===== src/rtl/cpu_defs.sv =====
// Shared definitions for the instruction fetch slice: reset vector,
// NOP encoding, fetch FSM state encoding and small address helpers.
package cpu_defs;

   localparam logic [31:0] RESET_PC_DEFAULT = 32'h0000_0000;
   localparam logic [31:0] NOP_INSTR        = 32'h0000_0000;
   localparam logic [31:0] INSTR_BYTES      = 32'd4;

   typedef enum logic {
      BOOT = 1'b0,
      RUN  = 1'b1
   } fetch_state_t;

   // Next sequential instruction address; wraps modulo 2^32.
   function automatic logic [31:0] pc_plus4(input logic [31:0] pc);
      return pc + INSTR_BYTES;
   endfunction

   // Force a byte address onto a word boundary.
   function automatic logic [31:0] word_align(input logic [31:0] addr);
      return {addr[31:2], 2'b00};
   endfunction

   // True when a target address is not word aligned.
   function automatic logic is_misaligned(input logic [31:0] addr);
      return (addr[1:0] != 2'b00);
   endfunction

endpackage


===== src/rtl/if_id_reg.sv =====
// IF/ID pipeline register: captures a fetched instruction and its PC+4.
// flush kills the valid bit but keeps the payload; hold is implicit when
// neither load nor flush is asserted.
module if_id_reg
   import cpu_defs::*;
(
   input  logic        clk,
   input  logic        rst,
   input  logic        load,
   input  logic        flush,
   input  logic [31:0] instr_in,
   input  logic [31:0] pc4_in,
   output logic [31:0] if_instr,
   output logic [31:0] if_pc4,
   output logic        if_valid
);

   logic [31:0] instr_reg;
   logic [31:0] instr_next;
   logic [31:0] pc4_reg;
   logic [31:0] pc4_next;
   logic        valid_reg;
   logic        valid_next;

   // Select load / flush / hold for the register contents; flush wins.
   always_comb begin
      instr_next = instr_reg;
      pc4_next   = pc4_reg;
      valid_next = valid_reg;
      if (flush) begin
         valid_next = 1'b0;
      end else if (load) begin
         instr_next = instr_in;
         pc4_next   = pc4_in;
         valid_next = 1'b1;
      end
   end

   // Register update with synchronous reset to a NOP bubble.
   always_ff @(posedge clk) begin
      if (rst) begin
         instr_reg <= NOP_INSTR;
         pc4_reg   <= 32'h0000_0000;
         valid_reg <= 1'b0;
      end else begin
         instr_reg <= instr_next;
         pc4_reg   <= pc4_next;
         valid_reg <= valid_next;
      end
   end

   assign if_instr = instr_reg;
   assign if_pc4   = pc4_reg;
   assign if_valid = valid_reg;

endmodule


===== src/rtl/fetch_unit.sv =====
// Instruction fetch stage: owns the PC, a BOOT/RUN sequencer, the fetch
// counter and the sticky misaligned-redirect flag, and feeds the IF/ID
// register. imem_addr comes straight from the PC register.
module fetch_unit
   import cpu_defs::*;
#(
   parameter logic [31:0] RESET_PC = RESET_PC_DEFAULT
)(
   input  logic        clk,
   input  logic        rst,
   input  logic        stall,
   input  logic        redirect,
   input  logic [31:0] redirect_pc,
   output logic [31:0] imem_addr,
   input  logic [31:0] imem_instr,
   output logic [31:0] if_instr,
   output logic [31:0] if_pc4,
   output logic        if_valid,
   output logic        misalign,
   output logic [31:0] fetch_count
);

   fetch_state_t state_reg;
   fetch_state_t state_next;

   logic [31:0] pc_reg;
   logic [31:0] pc_next;
   logic [31:0] count_reg;
   logic [31:0] count_next;
   logic        misalign_reg;
   logic        misalign_next;

   logic        ifid_load;
   logic        ifid_flush;
   logic [31:0] seq_pc;

   assign seq_pc = pc_plus4(pc_reg);

   // State register: BOOT after reset, RUN thereafter.
   always_ff @(posedge clk) begin
      if (rst) begin
         state_reg <= BOOT;
      end else begin
         state_reg <= state_next;
      end
   end

   // Next-state logic: BOOT lasts exactly one cycle.
   always_comb begin
      state_next = state_reg;
      case (state_reg)
         BOOT:    state_next = RUN;
         RUN:     state_next = RUN;
         default: state_next = BOOT;
      endcase
   end

   // Output/datapath control: redirect beats stall, stall beats fetch.
   always_comb begin
      pc_next       = pc_reg;
      count_next    = count_reg;
      misalign_next = misalign_reg;
      ifid_load     = 1'b0;
      ifid_flush    = 1'b0;
      case (state_reg)
         BOOT: begin
            // Redirects are ignored here; keep the IF/ID slot empty.
            ifid_flush = 1'b1;
         end
         RUN: begin
            if (redirect) begin
               pc_next    = word_align(redirect_pc);
               ifid_flush = 1'b1;
               if (is_misaligned(redirect_pc)) begin
                  misalign_next = 1'b1;
               end
            end else if (!stall) begin
               pc_next    = seq_pc;
               count_next = count_reg + 32'd1;
               ifid_load  = 1'b1;
            end
         end
         default: begin
            ifid_flush = 1'b1;
         end
      endcase
   end

   // PC, fetch counter and sticky misalign flag.
   always_ff @(posedge clk) begin
      if (rst) begin
         pc_reg       <= RESET_PC;
         count_reg    <= 32'h0000_0000;
         misalign_reg <= 1'b0;
      end else begin
         pc_reg       <= pc_next;
         count_reg    <= count_next;
         misalign_reg <= misalign_next;
      end
   end

   if_id_reg u_if_id_reg (
      .clk      (clk),
      .rst      (rst),
      .load     (ifid_load),
      .flush    (ifid_flush),
      .instr_in (imem_instr),
      .pc4_in   (seq_pc),
      .if_instr (if_instr),
      .if_pc4   (if_pc4),
      .if_valid (if_valid)
   );

   assign imem_addr   = pc_reg;
   assign misalign    = misalign_reg;
   assign fetch_count = count_reg;

endmodule


===== config.mk =====
export PLATFORM = ihp-sg13g2
export DESIGN_NAME = fetch_unit
export DESIGN_NICKNAME = d
export VERILOG_FILES = /design/src/rtl/cpu_defs.sv /design/src/rtl/if_id_reg.sv /design/src/rtl/fetch_unit.sv
export SDC_FILE = /design/constraint.sdc
export NUM_CORES = 1
export LEC_CHECK = 0
export BUFFER_PORTS_ARGS = -buffer_cell sg13g2_buf_2
export CORE_MARGIN = 30
export CORE_UTILIZATION = 35
export CTS_BUF_LIST = sg13g2_buf_8 sg13g2_buf_16
export CTS_CLUSTER_DIAMETER = 200
export CTS_CLUSTER_SIZE = 4
export DETAILED_ROUTE_END_ITERATION = 8
export GPL_TIMING_DRIVEN = 0
export PLACE_DENSITY = 0.58
export REMOVE_ABC_BUFFERS = 1
export SYNTH_ARGS = -nofsm -noshare
export SYNTH_HDL_FRONTEND = slang
export SYNTH_SLANG_ARGS = --single-unit

===== constraint.sdc =====
create_clock -name clk -period 4 [get_ports clk]
set_input_delay 0.6 -clock clk [delete_from_list [all_inputs] [get_ports clk]]
set_output_delay 0.6 -clock clk [all_outputs]
set_load 0.1 [all_outputs]

==> results.cfg, run 1 <==
[placement]
place_inst = 1113
dp_hpwl_um = 26900
gp_congestion = 0.550
dpl-instance-area_sq_mm = 0.0151
port_buffers = 193
place_ws_ns = 1.30

[clock_network]
hold_buffers = 0
cts_buffer_depth = 3
ctsResizeCount = 0
cts.clk_slew.worst_paths_ns = 0.03
clk_latency_ns = 0.37
cts_tree = built
cts_root_buffer = buf_8
h-tree-depth = 5
cts_buffers = 49
cts.sinks = 127
post-cts-setup-buffers = 0

[cells_and_area]
layout_common_cells = buf_2 (193), dfrbpq_1 (127), tiehi (127), a21oi_1 (106), nand2_1 (100)
layout.nets = 1232
drive_above_1_share = 0.214
mostFrequentLayoutCell = buf_2
layoutNonFillerInstCount = 1163
diodes = 0
area_growth_pct = 31.8
finalCoreUtilization = 0.464
postLayoutCellArea_sq_mm = 0.0166

[sta]
drv_slew = 0
min_period_ns = 2.32
finalClockSkew_ns = 0.00942
drv_fanout = 1
whs_ns = 0.292
slew-limit-headroom = 0.822
hold_violations = 0
worst_slew_pin_slew_ns = 0.448
setup_viol = 0
rsz0062_at_grt = no
final.setup.tns_ns = 0
fmax_mhz = 432
final.period_utilization = 0.579
setup_ws_ns = 1.68

[critical_path]
cp.depth = 12
crit_path_end_kind = register
cp_top_family = buffers and inverters
arrival_ns = 2.56
cp_slowest_cell = buf_1
slowest_delay_ns = 0.24
cp.required_ns = 4.24
crit_type = input port to register
crit_buf_inv = 7
reg2regPathDepth = 11
crit_chain = buf_2 > buf_1 > buf_1 > or2_1 > nor2_1 > buf_1 > buf_1 > buf_1 > buf_1 > nand3_1 > xor2_1 > nor2_1
path_max_fanout = 8
cpMostUsedCell = buf_1
cp-start-kind = input port

[floorplanning]
num_rows = 50
core_area_sq_mm = 0.0357
top_level_ports = 198
fp.dieW_um = 250
die_h_um = 250
initial_core_util = 0.352
tap_cells = 0
die-area_sq_mm = 0.0623

[drt]
wirelength_metal2_um = 17400
via_per_inst = 5.54
vias = 6438
drc = 0
wl_per_cell_um = 29.4
dr_wl_metal3_um = 16500
totalWireLength_um = 34200
top_layer_used = Metal4
wl_metal4_um = 428
ant_nets = 0
first_pass_iters = 4
drtIter0Drc = 363

[grt]
grtUsageTotal = 0.0723
grt-ovfl-total = 0
grt_pass1_wl_um = 50000
grt_pass1_vias = 6670
antenna_found_initial = 0
grt_max_degree = 17

[pwr]
power.density_mw_per_mm2 = 231
power.leakage_nw = 1280
power_mw = 3.83
ir_worst_vdd_mv = 2.74

[run_status]
failed_checks = fanout limit
run_status = finished with violations

[synthesis]
synth_seq_cells = 127
netlist_area_sq_mm = 0.0126
netlist_instances = 791
yosys_warnings = 1
synthDistinctLibCells = 33
ys_seq_area_frac = 0.495
synth_area_per_cell_sq_um = 15.9
synthFlopType = dfrbpq_1

[min_path]
hold_path_depth = 2
hp-class = register to register

[flow_run]
maxCapViolCount = 0
==> cells by family (layout without fill, tap and decap cells) <==
group / Yosys count / count (layout) / synth area share
and+or+nand+nor: 333 / 333 / 0.237
AOI/OAI and AO/OA: 183 / 183 / 0.136
DFF: 127 / 127 / 0.495
buffers and inverters: 94 / 337 / 0.0687
xor gates and xnor gates: 45 / 45 / 0.0519
muxes: 7 / 7 / 0.0101
other: 2 / 131 / 0.00115
==> layout make-up <==
type	instances	area [sq um]
Clock buffer	49	1500
Clock inverter	1	5.44
Fill cell	2191	19200
Inverter	12	65.3
Multi-Input combinational cell	568	5480
Sequential cell	127	6220
Tie cell	131	951
Timing Repair Buffer	275	2350
==> metal layers <==
| metal | up-vias | GRT usage |
|---|---|---|
| Metal3 | 81 | 0.124 |
| Metal2 | 2940 | 0.169 |
| Metal4 | 0 | 0 |
| Metal5 | - | 0 |
| Metal1 | 3417 | - |
==> worst paths after layout <==
path	start	end	slack, ns
worst max register to register	state_reg	fetch_count[2]	1.84
worst min-delay path	misalign	misalign	0.29
worst max-delay path	redirect	fetch_count[2]	1.68
worst min register to register	misalign	misalign	0.29
==> worst reg2reg max path: stages, from the launching register on <==
cell and delay (ns):
dfrbpq_1 0.17, buf_1 0.18, buf_1 0.22, inv_1 0.14
nor2_1 0.15, buf_1 0.20, buf_1 0.24, buf_1 0.22
buf_1 0.23, nand3_1 0.14, xor2_1 0.11, nor2_1 0.05
==> power by group <==
group | internal, mW | switching [mW]
combinational | 0.0812 | 0.262
sequential | 1.77 | 0.0236
clock | 1.18 | 0.499
==> cell usage after synthesis, types with 6 or more instances <==
library cell	count	share of area
dfrbpq_1	127	0.49
inv_1	12	0.0052
xor2_1	18	0.021
nor3_1	29	0.021
xnor2_1	27	0.031
nor2_1	64	0.037
nand4_1	17	0.015
and4_1	6	0.0069
and2_1	24	0.017
buf_4	10	0.012
nand2b_1	11	0.0079
or3_1	14	0.014
o21ai_1	61	0.044
a22oi_1	9	0.0078
nand2_1	100	0.058
mux2_1	7	0.010
buf_1	48	0.028
a21oi_1	106	0.076
and3_1	17	0.017
buf_2	18	0.013
buf_8	6	0.011
nand3_1	22	0.016
nor4_1	10	0.0087
Power figures use the tool's default switching activity.
==> run 2, diff against run 1 <==
- clock period: 4 -> 2.3 ns (I/O delays scaled with it)
==> results.cfg, run 2 (synthesis gave the netlist of run 1 again) <==
[clock_network]
cts_root_buffer = buf_8
cts.sinks = 127
cts_tree = built
h-tree-depth = 5
hold_buffers = 0
cts_buffer_depth = 3
cts.clk_slew.worst_paths_ns = 0.02
cts_buffers = 49
clk_latency_ns = 0.37

[sta]
rsz0062_at_grt = no
setup_viol = 0
fmax_mhz = 480
min_period_ns = 2.08
final.period_utilization = 0.906
hold_violations = 0
drv_slew = 0
finalClockSkew_ns = 0.00942
slew-limit-headroom = 0.821
worst_slew_pin_slew_ns = 0.450
drv_fanout = 1
whs_ns = 0.144
final.setup.tns_ns = 0

[drt]
drtIter0Drc = 362
wl_per_cell_um = 29.4
wl_metal4_um = 408
wirelength_metal2_um = 17400
drc = 0
totalWireLength_um = 34200
vias = 6432
dr_wl_metal3_um = 16500
first_pass_iters = 4
via_per_inst = 5.53
ant_nets = 0
top_layer_used = Metal4

[grt]
antenna_found_initial = 0
grt_pass1_wl_um = 50000
grt-ovfl-total = 0
grtUsageTotal = 0.0723
grt_pass1_vias = 6670
grt_max_degree = 17

[placement]
port_buffers = 193
gp_congestion = 0.550
dp_hpwl_um = 26900

[pwr]
swShare = 0.205
power.leakage_nw = 1280
switchingPower_mw = 1.36
power.density_mw_per_mm2 = 401
p_int_mw = 5.29
combPwrFrac = 0.090
clkPwrFrac = 0.440
p_seq_frac = 0.470
ir_worst_vdd_mv = 4.76

[cells_and_area]
area_growth_pct = 31.8
mostFrequentLayoutCell = buf_2
multi_input_area_sq_mm = 0.00548
diodes = 0
nFillCells = 2191
layout_common_cells = buf_2 (194), dfrbpq_1 (127), tiehi (127), a21oi_1 (106), nand2_1 (100)
drive_above_1_share = 0.215
layout.nets = 1232
seqCellArea_sq_mm = 0.00622

[critical_path]
cp.required_ns = 2.54
crit_type = register to register
crit_path_end_kind = register
cp-start-kind = register
startpoint = state_reg
arrival_ns = 2.33
path_max_fanout = 8
r2r-start = state_reg

[run_status]
run_status = finished with violations
failed_checks = fanout limit

[min_path]
hp-class = input port to register
hp-start = imem_instr[11]

[floorplanning]
die_h_um = 250
initial_core_util = 0.352
tap_cells = 0
die-area_sq_mm = 0.0623
core_area_sq_mm = 0.0357
top_level_ports = 198
fp.dieW_um = 250
num_rows = 50

[flow_run]
maxCapViolCount = 0
run 2: cell count changes in the layout (fill, tap and decap cells not counted):
cell   delta
buf_2     +1
buf_1     -1
run 2: layout make-up:
| cell class | instances | share of cell area |
|---|---|---|
| clock buffers | 49 | 0.0908 |
| clock inverters | 1 | 0.000328 |
| inverters | 12 | 0.00394 |
| multi-input cells | 568 | 0.330 |
| flip-flops and latches | 127 | 0.375 |
| tie cells | 131 | 0.0574 |
| repair buffers | 275 | 0.142 |
run 2: routing by layer:
metal	vias to the layer above	GRT usage
Metal2	2933	0.169
Metal4	0	0
Metal5	-	0
Metal1	3416	-
Metal3	83	0.124
run 2: critical path: stages (launching register included):
cell      delay (ns)
dfrbpq_1        0.17
buf_1           0.18
buf_1           0.22
inv_1           0.14
nor2_1          0.15
buf_1           0.20
buf_2           0.19
buf_1           0.20
buf_1           0.23
nand3_1         0.13
xor2_1          0.11
nor2_1          0.05
run 2: worst paths after layout:
path / to / slack, ns / depth (start not counted)
hold / removal: u_if_id_reg.if_instr[11] / 0.14 / 3
setup reg to reg: fetch_count[2] / 0.22 / 11
setup / recovery: fetch_count[2] / 0.22 / 11
hold reg to reg: misalign / 0.29 / 2
run 2: power groups by stage:
stage	clock, mW	sequential (mW)	combinational, mW
floorplan	0	3.39	0.150
global placement	0	3.16	0.571
detailed placement	0	3.15	0.600
CTS	2.97	3.13	0.602
global route	3.08	3.13	0.641
finish	2.93	3.13	0.597
run 2: through the flow:
step	cell area (sq um)	util	instances	power, mW	worst slack [ns]
after floorplan	12700	-	838	3.54	-0.524
after global placement	14500	0.405	1031	3.73	-2.46
after detailed placement	15100	0.421	1113	3.75	-0.149
after CTS	16600	0.464	1163	6.70	0.102
after global routing	16600	0.464	1163	6.86	0.00668
final	16600	0.464	1163	6.65	0.217
run 2: repair_timing:
action                                 in CTS  in global routing
gates resized for setup                     0                  1
endpoints found under the hold margin       0                  0
setup buffers                               0                  0
setup endpoints to repair                   0                  2
